==> config.mk <==
export PLATFORM = asap7
export DESIGN_NAME = branch_history_predictor
export DESIGN_NICKNAME = d
export VERILOG_FILES = /design/src/rtl/branch_history_predictor.sv
export SDC_FILE = /design/constraint.sdc
export NUM_CORES = 1
export LEC_CHECK = 0
export ABC_AREA = 1
export BUFFER_PORTS_ARGS = -buffer_cell BUFx3_ASAP7_75t_R
export CAP_MARGIN = 20
export CORE_MARGIN = 2
export CORE_UTILIZATION = 55
export CORNER = BC
export CTS_CLUSTER_SIZE = 30
export DETAILED_ROUTE_END_ITERATION = 8
export PLACE_DENSITY = 0.89
export REMOVE_ABC_BUFFERS = 1
export SETUP_SLACK_MARGIN = 2.0
export SLEW_MARGIN = 20
export SYNTH_ARGS = -nofsm -noshare
export SYNTH_HDL_FRONTEND = slang
export SYNTH_SLANG_ARGS = --single-unit
==> constraint.sdc <==
# times in ps, capacitances in fF
create_clock -name clk -period 304 [get_ports clk]
set_input_delay 60.8 -clock clk [delete_from_list [all_inputs] [get_ports clk]]
set_output_delay 60.8 -clock clk [all_outputs]
set_load 5 [all_outputs]
==> src/rtl/branch_history_predictor.sv <==
// Branch direction predictor: table of 2-bit saturating counters indexed by
// PC (bimodal) or PC XOR global history (gshare), with non-speculative
// training from EX and resolved/mispredicted branch statistics.
//
// Ports:
//   clk, reset         - clock and synchronous active-high reset
//   clk_enable         - gates every state update (reset excepted)
//   IF_opcode/pc/imm   - instruction currently in IF (lookup side)
//   EX_branch/...      - branch resolving in EX (training side)
//   branch_estimation  - predicted direction for the IF instruction (comb)
//   branch_target      - predicted next PC for the IF instruction (comb)
//   IF_pred_index      - table index used for the prediction (comb)
//   branch_count       - resolved branches since reset (registered, saturating)
//   mispredict_count   - mispredicted branches since reset (registered, saturating)
module branch_history_predictor #(
    parameter int unsigned XLEN       = 32,
    parameter int unsigned INDEX_BITS = 6,
    parameter int unsigned GHR_BITS   = 6,
    parameter int unsigned MODE       = 0,
    parameter logic [1:0]  INIT_STATE = 2'b01
) (
    input  logic                  clk,
    input  logic                  reset,
    input  logic                  clk_enable,
    input  logic [6:0]            IF_opcode,
    input  logic [XLEN-1:0]       IF_pc,
    input  logic [XLEN-1:0]       IF_imm,
    input  logic                  EX_branch,
    input  logic                  EX_branch_taken,
    input  logic                  EX_pred_taken,
    input  logic [INDEX_BITS-1:0] EX_pred_index,
    output logic                  branch_estimation,
    output logic [XLEN-1:0]       branch_target,
    output logic [INDEX_BITS-1:0] IF_pred_index,
    output logic [31:0]           branch_count,
    output logic [31:0]           mispredict_count
);

    localparam int unsigned TABLE_DEPTH   = 1 << INDEX_BITS;
    localparam int unsigned STAT_W        = 32;
    localparam logic [6:0]  OPCODE_BRANCH = 7'b1100011;

    logic [1:0]            pht_q [TABLE_DEPTH];
    logic [GHR_BITS-1:0]   ghr_q;
    logic [STAT_W-1:0]     branch_count_q;
    logic [STAT_W-1:0]     mispredict_count_q;

    logic [INDEX_BITS-1:0] pc_index;
    logic [INDEX_BITS-1:0] lookup_index;
    logic                  counter_taken;

    // Saturating 2-bit counter step toward the resolved direction.
    function automatic logic [1:0] sat_update(input logic [1:0] cnt, input logic taken);
        logic [1:0] nxt;
        nxt = cnt;
        if (taken) begin
            if (cnt != 2'b11) nxt = cnt + 2'b01;
        end else begin
            if (cnt != 2'b00) nxt = cnt - 2'b01;
        end
        return nxt;
    endfunction

    // Lookup index; history is zero-extended and always the pre-update value.
    assign pc_index      = IF_pc[INDEX_BITS+1:2];
    assign lookup_index  = (MODE == 1) ? (pc_index ^ INDEX_BITS'(ghr_q)) : pc_index;
    assign counter_taken = pht_q[lookup_index][1];

    // Zero-latency prediction; non-branch instructions produce all zeros.
    always_comb begin
        branch_estimation = 1'b0;
        branch_target     = '0;
        IF_pred_index     = '0;
        if (IF_opcode == OPCODE_BRANCH) begin
            branch_estimation = counter_taken;
            IF_pred_index     = lookup_index;
            branch_target     = counter_taken ? (IF_pc + IF_imm) : (IF_pc + XLEN'(4));
        end
    end

    // Training, history shift and statistics; reset wins over any EX update.
    always_ff @(posedge clk) begin
        if (reset) begin
            for (int unsigned i = 0; i < TABLE_DEPTH; i++) begin
                pht_q[INDEX_BITS'(i)] <= INIT_STATE;
            end
            ghr_q              <= '0;
            branch_count_q     <= '0;
            mispredict_count_q <= '0;
        end else if (clk_enable && EX_branch) begin
            pht_q[EX_pred_index] <= sat_update(pht_q[EX_pred_index], EX_branch_taken);
            ghr_q                <= GHR_BITS'({ghr_q, EX_branch_taken});
            if (branch_count_q != '1) begin
                branch_count_q <= branch_count_q + STAT_W'(1);
            end
            if ((EX_pred_taken != EX_branch_taken) && (mispredict_count_q != '1)) begin
                mispredict_count_q <= mispredict_count_q + STAT_W'(1);
            end
        end
    end

    assign branch_count     = branch_count_q;
    assign mispredict_count = mispredict_count_q;

endmodule
# Word level (Yosys, flattened, before mapping)
# Memories as Yosys holds them, arrays and structs flattened.
# Cells that the tools add are included.
totals:
  mem_bits_rw: 128
  wordCells: 37
  memories: 1
  register_bits: 64
  inputBits: 83
  out_inout_bits: 103
memory_table:
  columns: ["name", "depth", "word_bits", "rd", "rd_clocked_by_memory_dff", "write_ports", "line", "rtl"]
  rows:
  - ["pht_q", 64, 2, 2, 0, 64, "43", "logic [1:0] pht_q [TABLE_DEPTH];"]
classes:
  addsub: 6
  mux: 17
  eq_ne: 5
  n_reduce_logical: 6
op_table:
  columns: ["op", "n"]
  rows:
  - ["adder 32 x 1 -> 32 bit (second input constant)", 2]
  - ["two-way mux 32 bit", 2]
  - ["inequality test 32 bit (second input constant)", 2]
  - ["adder 32 x 3 -> 32 bit (second input constant)", 1]
  - ["adder 32 bit", 1]
  - ["two-way mux 2 bit", 6]
  - ["two-way mux 6 bit", 2]
  - ["equality test 7 bit (second input constant)", 1]
  - ["two-way mux 1 bit", 7]
  - ["AND reduction 2 bit", 2]
  - ["adder 2 x 1 -> 2 bit (second input constant)", 1]
  - ["logical AND 1 bit", 2]
  - ["inequality test 2 bit (second input constant)", 1]
  - ["nonzero test 2 bit", 1]
  - ["OR reduction 2 bit", 1]
  - ["subtractor 2 x 1 -> 2 bit (second input constant)", 1]
  - ["inequality test 1 bit", 1]

# Longest topological paths before layout
# Gate-level depths: netlist (run 1).
# An unclocked memory read counts as a cell.
depth:
  word_depth: 7
  depth_mapped: 15
  mapped_depth_nobuf: 13

# Worst setup path after synthesis (run 1)
# No wires, ideal clock.
synth_timing:
  path_type: "input to output"
  from: "input IF_pc[4]"
  to: "output branch_target[21]"
  cell_stages: 11
  arrival_time_ps: 262.5
  path_buffers: 2
  t_required_ps: 243.2
  setup_slack_ps: -19.3
  path_cell_list: "BUFx4f > INVx1 > BUFx3 > NOR2x1 > NAND2x2 > NOR3x1 > NAND3x1 > NOR3x1 > XOR2x2 > OAI21x1 > NOR2x1"
synth_via:
  elab_chain_len: 3
  elab_cells_between_ends: 5
  classes_between: "2 x add/sub; 2 x mux; 1 x memory"
synth_rtl:
  columns: ["element", "line", "rtl"]
  rows:
  - ["start, declared", "26", "input logic [XLEN-1:0] IF_pc,"]
  - ["adder 32 x 3 -> 32 bit (tied with other cells)", "77", "branch_target = counter_taken ? (IF_pc + IF_imm) : (IF_pc + XLEN'(4));"]
  - ["two-way mux 32 bit *", "77", null]
  - ["two-way mux 32 bit *", "74", "if (IF_opcode == OPCODE_BRANCH) begin"]
  - ["end, declared", "33", "output logic [XLEN-1:0] branch_target,"]
# Every way passes the cells marked *; elsewhere a longest branch is shown, timed or not.

# Final worst setup path (run 1)
layout_timing:
  from: "input IF_pc[2]"
  to: "output branch_target[12]"
# Same word-level chain as after synthesis.

==> results.env, run 1 <==
RUN_STATUS='finished with violations'
FAILED_CHECKS='setup timing'
FINAL_NET_COUNT=2801
IO-PIN-COUNT=186
CELLINTERNALPOWER_mW=2.12
CRITICAL_PATH.TOP_DELAY_FAMILY='simple AND/OR/NAND/NOR gates'
DPL_WORST_SLACK_PS=-48.4
TRITONCTS_NUM_SINKS=192
GRT_SETUP_UNREPAIRED='yes'
STDCELL_COUNT=2890
PATH_MAX_FANOUT=12
SHARE_CLK_OF_TOTAL_POWER_PCT=41.8
POWER_FRAC_COMB_PCT=26.7
MAX-SLEW-MARGIN-REL_PCT=47.6
WORST_HOLD_ENDPOINT='branch_count[31]'
DRT_WL_TOTAL_UM=6920
TIMING.FINAL.WS_SETUP_PS=-53.5
NETLIST-CELL-TYPE-COUNT=41
CLOCK-SKEW-FINAL_PS=8.87
CRIT_START='IF_pc[2]'
HOLD_DEPTH=1
FMAX_MHz=2800
BUFFER_PORTS.INSERTED=185
PLACE_INST=2822
SYNTH_TOP_AREA_CELLS='DFFHQNx1_ASAP7_75t_R, AOI21x1_ASAP7_75t_R, OAI21x1_ASAP7_75t_R, NOR2x1_ASAP7_75t_R, NAND2x1_ASAP7_75t_R'
DETAILROUTE.VIA_COUNT=21800
FLOORPLAN.DIE.HEIGHT_UM=25.9
SWITCHING_SHARE_PCT=30.4
CTS.HTREE.LEVELS=4
POST-SYNTH-TOP-COUNT-CELL='NOR2x1_ASAP7_75t_R'
TIMING.CRITICAL_PATH.CELLS='BUFx3, BUFx3, NOR2x1, OAI21x1, AND3x1, NOR2x1, NOR2x1, NAND2x1, NAND2x2, NAND2x2, BUFx6f, AO21x1, NOR2x1, BUFx3'
TIMING.CRITICAL_PATH.FROM_TYPE='input port'
WIDTH_OF_THE_CHIP_UM=25.9
TIMING.REG2REG.WORST_PATH_DEPTH=9
ROUTED_VIA_DENSITY=7.54
CLK_PIN_SLEW_PS=12
SYNTH-SEQ-CELLS=192
MIN_PATH_TYPE='flip-flop to flip-flop'
N_ANTENNA_CELL=0
P_SWITCHING_mW=0.925
GRT_PASS1_VIAS=20300
DIE_AREA_SQ_UM=672
ROW_COUNT=80
CRITPATHBUFINV=4
P_TOTAL_mW=3.04
IR_DROP_V=0.00682
HOLD_FIX_BUFFER_COUNT_AFTER_CTS=0
CTS_BUFFER_DEPTH=2
SYNTH-ASYNC-RESET-RATIO_PCT=0
YOSYSWARNINGS=1
POSTSYNTH.TOPFLOPCELL='DFFHQNx1_ASAP7_75t_R'
CLOCK-ROOT-BUFFER='BUFx8_ASAP7_75t_R'
YOSYSTOPAREACELL='DFFHQNx1_ASAP7_75t_R'
SYNTH_COMMON_CELLS='NOR2x1_ASAP7_75t_R, NAND2x1_ASAP7_75t_R, INVx1_ASAP7_75t_R, AOI21x1_ASAP7_75t_R, OAI21x1_ASAP7_75t_R'
TOTAL_ROUTING_RESOURCE_UTILIZATION_AFTER_GLOBAL_ROUTING_PCT=12.0
DRIVE_ABOVE_1_SHARE_PCT=27.7
TIGHTESTPINTRANSITION_PS=168
TIMING.CRITICAL_PATH.REQUIRED_PS=243
FLOW.AREA_GROWTH_FROM_SYNTHESIS_PCT=17.1
GLOBALROUTEOVERFLOWTOTAL=0
SYNTH_TOP_AREA_SHARE_PCT=21.2
WL_PER_CELL_UM=2.40
DRC_ERRORS=0
SYNTHESIS.INSTANCES=2359
REGTOREGSETUPSLACK_PS=41
DETAILEDPLACEMENTHPWL_UM=5340
GRT_PASS1_WL_UM=10600
DETAIL_ROUTE.ITER0.VIOLATIONS=273
TIMING.FINAL.CRIT_PERIOD_PS=357
RR_ENDPOINT='branch_count[0]'
CRIT_SLOWEST_CELL='BUFx3_ASAP7_75t_R'
CP-END-KIND='primary output'
WL_M2_UM=2150
FINALMAXSLEWVIOLATIONS=0
SYNTH.YOSYS.SEQ_AREA_SHARE_PCT=21.2
R2R_START='branch_count[26]'
HOLDCRITSTARTPOINT='branch_count[31]'
CAP_VIOLATIONS=0
TIMING.FINAL.HOLD_VIOLATIONS=0
CTS_TREE='built'
M3_LENGTH_UM=3560
FLOORPLAN.INITIALDENSITY_PCT=56.0
CORE_SQ_UM=472
WHS_PS=37.0
CLOCK_LATENCY_REPORTED_FOR_THE_LATE_SIDE_OF_THE_WORST_SKEW_PAIR_PS=65
GP_CONGESTION=0.630
WORSTSETUPPATHTYPE='input port to primary output'
SETUP_VIOL=33
M4WIRELENGTH_UM=898
CTS_INSERTED_BUFFERS=17
SYNTH.AVG_CELL_AREA_SQ_UM=0.112
TIMING.CRITICAL_PATH.ARRIVAL_PS=297
POWER_LEAKAGE_nW=212
POSTLAYOUTCOREUTIL_PCT=65.5
P_PER_AREA_nW_PER_UM2=9830
SEQ_PWR_SHARE_PCT=31.5
GRT_START_MAX_NET_PINS=78
DRTPASS1ITERATIONS=5
TIMING.FINAL.CRIT_SHARE_PCT=118
ANT_NETS=0
SYNTH.CELL_AREA_SQ_UM=264
SLOWEST_DELAY_PS=28
CRIT_TOP_CELL='NOR2x1_ASAP7_75t_R'
how the worst max path moves through the flow:
stage	slack, ps	to	depth (start not counted)
after CTS	-47	branch_target[10]	12
final	-53	branch_target[12]	14
after global placement	-42	branch_target[10]	14
after detailed placement	-48	branch_target[10]	14
after global routing	-60	branch_target[10]	13
after floorplan	-117	branch_count[5]	8
per-layer routing:
layer / vias up / global-route usage [%]
M5: 2 / 3.82
M7: - / 0
M2: 11600 / 24.8
M4: 230 / 3.51
M1: 8260 / -
M3: 1649 / 25.9
M6: 0 / 0
cell families (layout without fill, tap and decap cells):
family / Yosys count / in the layout / synth area share [%]
AND/OR/NAND/NOR: 1028 / 1028 / 35.7
flip-flops: 192 / 192 / 21.2
buffers and inverters: 437 / 808 / 10.6
adder cells (fa/ha/maj): 9 / 9 / 0.474
XOR/XNOR: 106 / 106 / 6.43
AO/OA/AOI/OAI: 587 / 587 / 25.6
layout by cell type, fill, tap and decap left out, drive strengths merged, types with 2 or more instances in the layout:
master | synthesis | final
BUF | 129 | 494
NOR2 | 339 | 339
NAND2 | 335 | 335
INV | 308 | 310
AOI21 | 271 | 271
OAI21 | 255 | 255
DFFHQN | 192 | 192
AND3 | 155 | 155
AND2 | 90 | 90
XOR2 | 78 | 78
AO21 | 35 | 35
OR3 | 34 | 34
NAND3 | 33 | 33
XNOR2 | 28 | 28
NOR3 | 14 | 14
OA21 | 12 | 12
AND4 | 12 | 12
MAJ | 8 | 8
OR4 | 7 | 7
OR2 | 5 | 5
AOI211 | 5 | 5
CKINVDC | 0 | 4
OAI22 | 3 | 3
OR5 | 3 | 3
OA211 | 3 | 3
AOI22 | 2 | 2
registers in the layout, summed over array words and instances (netlist names):
register,flops
mispredict_count,32
pht_q,128
branch_count,32
power groups by stage:
stage / sequential, mW / clock, mW / combinational (mW)
floorplan: 0.989 / 0 / 0.488
global placement: 0.989 / 0 / 0.772
detailed placement: 0.989 / 0 / 0.781
CTS: 0.959 / 1.27 / 0.798
global route: 0.958 / 1.30 / 0.834
finish: 0.958 / 1.27 / 0.812
cell type report:
class | instances | area [sq um]
sequential | 192 | 56.0
multi-input combinational | 1730 | 181
tap | 160 | 4.67
inverter | 308 | 13.8
fill | 2014 | 163
clock buffer | 26 | 8.43
clock inverter | 6 | 1.52
timing repair buffer | 468 | 44.3
worst reg2reg max path: stages, from the launching register on:
cell,delay (ps)
DFFHQNx1_ASAP7_75t_R,44
NOR2x1_ASAP7_75t_R,16
NAND2x1_ASAP7_75t_R,16
INVx1_ASAP7_75t_R,15
AND4x1_ASAP7_75t_R,24
AND4x1_ASAP7_75t_R,24
AOI21x1_ASAP7_75t_R,9
BUFx3_ASAP7_75t_R,42
XOR2x2_ASAP7_75t_R,52
NOR2x1_ASAP7_75t_R,8
metrics by stage:
stage	area, sq um	setup TNS (ps)
after global placement	295	-1168
after global routing	310	-1785
final	310	-1542
after detailed placement	295	-1370
after CTS	309	-1413
after floorplan	250	-18159
what timing repair did:
item,in CTS,in global routing
pin swaps,40,16
gates resized for setup,26,7
gates cloned,3,0
setup buffers,27,6
endpoints found under the setup margin,33,33
(Power assumes the default switching activity.)
==> run 2, diff against run 1 <==
--- a/config.mk
+++ b/config.mk
@@ -5,11 +5,11 @@
 export SDC_FILE = /design/constraint.sdc
 export NUM_CORES = 1
 export LEC_CHECK = 0
-export ABC_AREA = 1
+export ABC_AREA = 0
 export BUFFER_PORTS_ARGS = -buffer_cell BUFx3_ASAP7_75t_R
 export CAP_MARGIN = 20
 export CORE_MARGIN = 2
-export CORE_UTILIZATION = 55
+export CORE_UTILIZATION = 54
 export CORNER = BC
 export CTS_CLUSTER_SIZE = 30
 export DETAILED_ROUTE_END_ITERATION = 8
==> run 2 against run 1 <==
Wire length shrank 21%. Core utilization grew 3.6 points. The flow still finishes with violations (setup timing). Clock-buffer cell count shrank 6. Clock skew shrank 3.4 ps.
==> results.env, run 2 <==
RUN_STATUS='finished with violations'
FAILED_CHECKS='setup timing'
GRT_START_MAX_NET_PINS=86
POST-SYNTH-TOP-COUNT-CELL='DFFHQNx1_ASAP7_75t_R'
GP_CONGESTION=0.638
DETAILEDPLACEMENTHPWL_UM=4070
M3_LENGTH_UM=2770
CAP_VIOLATIONS=0
CRIT_SLOWEST_CELL='DFFHQNx1_ASAP7_75t_R'
FINAL_NET_COUNT=2108
DRIVE_ABOVE_1_SHARE_PCT=52.8
LAYOUT.CELLS.MOST_COMMON='BUFx3_ASAP7_75t_R'
DRTPASS1ITERATIONS=4
TIMING.FINAL.WS_SETUP_PS=-117
GRT_PASS1_VIAS=15800
WL_PER_CELL_UM=2.50
CLOCK-SKEW-FINAL_PS=5.46
STDCELL_AREA_SQ_UM=248
DRC_ERRORS=0
MAX_FLOP_REGISTER='pht_q'
N_ANTENNA_CELL=0
ROUTED.TOP_LAYER='M7'
ANT_NETS=0
YOSYSWARNINGS=1
SYNTH.AVG_CELL_AREA_SQ_UM=0.122
CTS_BUFFER_DEPTH=2
BUFFER_PORTS.INSERTED=185
IR_DROP_V=0.00458
CLOCK-ROOT-BUFFER='BUFx4_ASAP7_75t_R'
SYNTH_COMMON_CELLS='DFFHQNx1_ASAP7_75t_R, INVx1_ASAP7_75t_R, AND2x2_ASAP7_75t_R, OR3x1_ASAP7_75t_R, OA21x2_ASAP7_75t_R'
CP-END-KIND='primary output'
YOSYSTOPAREACELL='DFFHQNx1_ASAP7_75t_R'
DETAILROUTE.VIA_COUNT=17100
DETAIL_ROUTE.ITER0.VIOLATIONS=494
TIMING.CRITICAL_PATH.REQUIRED_PS=243
CTS.HTREE.LEVELS=4
IO-PIN-COUNT=186
CTS_INSERTED_BUFFERS=17
CRITPATHBUFINV=2
DPL_WORST_SLACK_PS=-104
DRT_WL_TOTAL_UM=5440
FINALMAXSLEWVIOLATIONS=0
P_PER_AREA_nW_PER_UM2=9940
SYNTH-SEQ-CELLS=192
NETLIST-CELL-TYPE-COUNT=42
SYNTH-ASYNC-RESET-RATIO_PCT=0
P_TOTAL_mW=2.47
SLOWEST_DELAY_PS=41
TIMING.FINAL.HOLD_VIOLATIONS=0
SYNTHESIS.INSTANCES=1619
SETUP_VIOL=33
LARGEST_REG_FLOPS=128
CRITICAL_PATH.TOP_DELAY_FAMILY='compound AO/OA/AOI/OAI gates'
WL_M2_UM=1760
TIMING.CRITICAL_PATH.FROM_TYPE='flip-flop'
LAYOUT.CELLS.MOST_COMMON_LIST='BUFx3_ASAP7_75t_R, DFFHQNx1_ASAP7_75t_R, INVx1_ASAP7_75t_R, OR3x1_ASAP7_75t_R, OA21x2_ASAP7_75t_R'
FMAX_MHz=2380
CLOCK_LATENCY_REPORTED_FOR_THE_LATE_SIDE_OF_THE_WORST_SKEW_PAIR_PS=66
WIDTH_OF_THE_CHIP_UM=23.1
MIN_PATH_TYPE='input port to flip-flop'
TRITONCTS_NUM_SINKS=192
MAX-SLEW-MARGIN-REL_PCT=38.2
ROW_COUNT=70
TOTAL_ROUTING_RESOURCE_UTILIZATION_AFTER_GLOBAL_ROUTING_PCT=11.7
TIMING.CRITICAL_PATH.CELLS='OR2x2, OA211x2, AO21x1, OR3x1, AO33x2, AO221x2, BUFx6f, NAND2x1, OA21x2, XNOR2x2, AND2x2, BUFx4f'
HOLD_FIX_BUFFER_COUNT_AFTER_CTS=0
POWER_LEAKAGE_nW=193
TIGHTESTPINTRANSITION_PS=198
CTS_TREE='built'
M4WIRELENGTH_UM=684
GRT_SETUP_UNREPAIRED='yes'
FLOW.AREA_GROWTH_FROM_SYNTHESIS_PCT=26.2
TIMING.FINAL.CRIT_PERIOD_PS=421
FLOORPLAN.INITIALDENSITY_PCT=54.8
POSTSYNTH.TOPFLOPCELL='DFFHQNx1_ASAP7_75t_R'
FLOORPLAN.DIE.HEIGHT_UM=23.1
WORSTSETUPPATHTYPE='flip-flop to primary output'
DIE_AREA_SQ_UM=533
SYNTH_TOP_AREA_SHARE_PCT=28.5
GRT_PASS1_WL_UM=8180
CORE_SQ_UM=359
DPL_CELL_AREA_SQ_UM=237
TIMING.CRITICAL_PATH.ARRIVAL_PS=360
PATH_MAX_FANOUT=7
SYNTH_TOP_AREA_CELLS='DFFHQNx1_ASAP7_75t_R, OA21x2_ASAP7_75t_R, AND2x2_ASAP7_75t_R, OR3x1_ASAP7_75t_R, AO21x1_ASAP7_75t_R'
CLK_PIN_SLEW_PS=16
GLOBALROUTEOVERFLOWTOTAL=0
TIMING.FINAL.CRIT_SHARE_PCT=138
SYNTH.YOSYS.SEQ_AREA_SHARE_PCT=28.5
SYNTH.CELL_AREA_SQ_UM=197
ROUTED_VIA_DENSITY=7.88
==> run 2: final timing paths <==
| kind | start | to | slack (ps) | cells past startpoint |
|---|---|---|---|---|
| worst max-delay path | pht_q[14][1] | branch_target[18] | -117 | 12 |
| worst min-delay path | reset | mispredict_count[19] | 15 | 2 |
| worst max register to register | branch_count[2] | branch_count[31] | 12 | 9 |
| worst min register to register | branch_count[5] | branch_count[5] | 44 | 1 |
==> run 2: layout make-up <==
class | count | area, sq um
multi-input cells | 1170 | 128
fillers | 1549 | 111
flip-flops and latches | 192 | 56.0
repair buffers | 490 | 47.3
inverters | 153 | 6.72
well taps | 140 | 4.08
clock buffers | 20 | 3.95
clock inverters | 12 | 2.39
==> run 2: layer usage <==
layer | track usage, % | up-vias
M1 | - | 6434
M2 | 24.7 | 9067
M3 | 25.2 | 1420
M4 | 3.44 | 216
M5 | 2.84 | 6
M6 | 0 | 2
M7 | 0.0950 | -
==> run 2: logic make-up after synthesis <==
| group | share of synthesized area [%] |
|---|---|
| buf+inv | 7.29 |
| compound gates | 24.5 |
| flops | 28.5 |
| fa+ha+maj | 2.30 |
| simple gates | 28.7 |
| xor+xnor | 8.66 |
==> run 2: through the flow <==
| step | util (%) | instances | hold slack, ps | setup TNS, ps |
|---|---|---|---|---|
| final | 69.1 | 2177 | 14.6 | -3532 |
| after global routing | 69.1 | 2177 | 12.5 | -3747 |
| after CTS | 68.5 | 2173 | 12.7 | -3372 |
| after detailed placement | 65.8 | 2131 | 43.4 | -6476 |
| after global placement | 65.8 | 2131 | 43.1 | -6118 |
| after floorplan | - | 1515 | 41.2 | -16707 |
==> run 2: report_power, final <==
part | switching [mW] | total, mW | internal, mW
registers | 0.00241 | 0.956 | 0.954
logic | 0.318 | 0.700 | 0.383
clock network | 0.412 | 0.811 | 0.399
==> run 2: what timing repair did <==
action,CTS,global route
pin swaps,18,33
resized for setup,84,43
setup buffers,6,4
endpoints found under the setup margin,33,33
gates cloned,4,2
==> run 3, diff against run 2 <==
--- a/config.mk
+++ b/config.mk
@@ -8,7 +8,7 @@
 export ABC_AREA = 0
 export BUFFER_PORTS_ARGS = -buffer_cell BUFx3_ASAP7_75t_R
 export CAP_MARGIN = 20
-export CORE_MARGIN = 2
+export CORE_MARGIN = 1.2
 export CORE_UTILIZATION = 54
 export CORNER = BC
 export CTS_CLUSTER_SIZE = 30
==> run 3 against run 2 <==
The run still ends with setup timing unresolved. Via count increased by 0.47%. Power is 0.50% lower. First-iteration DRC count down 17%. Sequential share of layout area increased by 0.068 points. Flip-flop and latch count unchanged. Combinational power shrank 3%. Wire length is 4.1% lower. Clock-buffer cell count is 2 lower. Register-to-register slack got worse by 6 ps. Global-route usage up 1.5 points. Critical path type unchanged.
==> results.env, run 3 (synthesis gave the netlist of run 2 again) <==
TIMING.FINAL.WS_SETUP_PS=-117
IO-PIN-COUNT=186
GRT_PASS1_WL_UM=7950
GP_CONGESTION=0.642
TIMING.CRITICAL_PATH.FROM_TYPE='flip-flop'
TIMING.FINAL.HOLD_VIOLATIONS=0
LAYOUT.FILLER_CELLS=1546
WORSTSETUPPATHTYPE='flip-flop to primary output'
CTS_BUFFER_DEPTH=2
DETAIL_ROUTE.ITER0.VIOLATIONS=412
LAYOUT.CELLS.MOST_COMMON_LIST='BUFx3_ASAP7_75t_R, DFFHQNx1_ASAP7_75t_R, INVx1_ASAP7_75t_R, OR3x1_ASAP7_75t_R, AND2x2_ASAP7_75t_R'
GRT_SETUP_UNREPAIRED='yes'
BUFFER_PORTS.INSERTED=185
CLOCK_LATENCY_REPORTED_FOR_THE_LATE_SIDE_OF_THE_WORST_SKEW_PAIR_PS=67
CTS_TREE='built'
GRT_START_MAX_NET_PINS=60
CAP_VIOLATIONS=0
CLK_PIN_SLEW_PS=18
ROUTED_VIA_DENSITY=7.91
CLOCK-SKEW-FINAL_PS=6.76
DETAILROUTE.VIA_COUNT=17200
P_PER_AREA_nW_PER_UM2=9920
LAYOUT.CELLS.MOST_COMMON='BUFx3_ASAP7_75t_R'
FINALMAXSLEWVIOLATIONS=0
TIMING.FINAL.CRIT_SHARE_PCT=138
DRT_WL_TOTAL_UM=5220
FINAL_NET_COUNT=2109
GRT_PASS1_VIAS=15700
FAILED_CHECKS='setup timing'
MULTI_INPUT_COMB_AREA_SQ_UM=127
DRIVE_ABOVE_1_SHARE_PCT=52.7
POSTLAYOUTCOREUTIL_PCT=68.9
DRTPASS1ITERATIONS=4
M4WIRELENGTH_UM=658
WIDTH_OF_THE_CHIP_UM=21.5
CELLINTERNALPOWER_mW=1.70
FLOORPLAN.INITIALDENSITY_PCT=54.8
DIE_AREA_SQ_UM=462
POWER_FRAC_COMB_PCT=27.7
CTS.HTREE.LEVELS=4
POWER_LEAKAGE_nW=192
TIMING.CRITICAL_PATH.CELLS='OR2x2, OA211x2, AO21x1, OR3x1, AO33x2, AO221x2, BUFx6f, AND3x1, AO21x1, XOR2x2, AND2x4, BUFx6f'
TRITONCTS_NUM_SINKS=192
SETUP_VIOL=33
TIMING.CRITICAL_PATH.ARRIVAL_PS=360
PATH_MAX_FANOUT=8
P_TOTAL_mW=2.46
ROW_COUNT=70
MIN_PATH_TYPE='input port to flip-flop'
CP-END-KIND='primary output'
MAX_FLOP_REGISTER='pht_q'
DRC_ERRORS=0
SEQ_PWR_SHARE_PCT=38.9
SHARE_CLK_OF_TOTAL_POWER_PCT=33.3
CTS_INSERTED_BUFFERS=17
WL_PER_CELL_UM=2.40
FLOORPLAN.DIE.HEIGHT_UM=21.5
RUN_STATUS='finished with violations'
AREA.SEQUENTIAL_SQ_UM=56.0
M3_LENGTH_UM=2690
ANT_NETS=0
CRITPATHBUFINV=2
GLOBALROUTEOVERFLOWTOTAL=0
TOTAL_ROUTING_RESOURCE_UTILIZATION_AFTER_GLOBAL_ROUTING_PCT=13.2
CLOCK-ROOT-BUFFER='BUFx4_ASAP7_75t_R'
MAX-SLEW-MARGIN-REL_PCT=39.1
TIMING.FINAL.CRIT_PERIOD_PS=421
N_ANTENNA_CELL=0
IR_DROP_V=0.00445
CORE_SQ_UM=359
WL_M2_UM=1670
SWITCHING_SHARE_PCT=30.8
TIMING.CRITICAL_PATH.REQUIRED_PS=243
CRITICAL_PATH.TOP_DELAY_FAMILY='compound AO/OA/AOI/OAI gates'
DETAILEDPLACEMENTHPWL_UM=3900
SLOWEST_DELAY_PS=40
LARGEST_REG_FLOPS=128
CRIT_SLOWEST_CELL='DFFHQNx1_ASAP7_75t_R'
P_SWITCHING_mW=0.757
FLOW.AREA_GROWTH_FROM_SYNTHESIS_PCT=25.8
FMAX_MHz=2380
TIGHTESTPINTRANSITION_PS=195
run 3: power by group through the flow:
| stage | Sequential (mW) | Clock, mW | Combinational [mW] |
|---|---|---|---|
| 6_report | 0.956 | 0.819 | 0.681 |
| 5_1_grt | 0.955 | 0.842 | 0.697 |
| 4_1_cts | 0.957 | 0.818 | 0.661 |
| 3_5_place_dp | 0.990 | 0 | 0.637 |
| 3_3_place_gp | 0.990 | 0 | 0.630 |
| 2_1_floorplan | 0.991 | 0 | 0.398 |
run 3: repair_timing:
item	CTS	global route
gates resized for setup	80	21
pin swaps	35	25
hold buffers	0	0
setup endpoints to repair	33	35
cloned	4	0
setup buffers	7	11
run 3: worst paths after layout:
path / endpoint / start / depth (start not counted) / slack (ps)
worst min register to register: mispredict_count[8] / mispredict_count[8] / 1 / 44
worst max-delay path: branch_target[21] / pht_q[14][1] / 12 / -117
worst min-delay path: branch_count[5] / reset / 3 / 37
worst max register to register: pht_q[55][1] / pht_q[22][1] / 12 / 6
run 3: per-stage QoR:
step / hold WS [ps] / instance area, sq um / std cells / worst slack, ps / setup TNS, ps
floorplan: 41.2 / 189 / 1515 / -177 / -16707
global placement: 44.0 / 236 / 2126 / -99.2 / -5578
detailed placement: 44.5 / 236 / 2126 / -101 / -5879
CTS: 40.3 / 246 / 2169 / -109 / -3312
global route: 38.7 / 248 / 2178 / -123 / -3743
finish: 37.3 / 248 / 2178 / -117 / -3528
run 3: layer usage:
layer / part of all wire, % / GRT usage [%] / up-vias
M7: 0 / 0 / -
M6: 0.038 / 0 / 0
M5: 3.8 / 3.35 / 5
M4: 13 / 2.73 / 225
M3: 52 / 28.9 / 1474
M2: 32 / 28.5 / 9087
M1: - / - / 6435
run 3: cell type report:
class / instances / share of cell area [%]
clock inverters: 14 / 1.39
clock buffers: 18 / 1.41
flip-flops and latches: 192 / 22.6
well taps: 140 / 1.65
inverters: 153 / 2.71
multi-input cells: 1170 / 51.3
repair buffers: 491 / 18.9
run 3: tightest hold or removal path, cell delays in order:
cell and delay, ps:
BUFx3_ASAP7_75t_R 11, BUFx3_ASAP7_75t_R 30, AOI211x1_ASAP7_75t_R 13
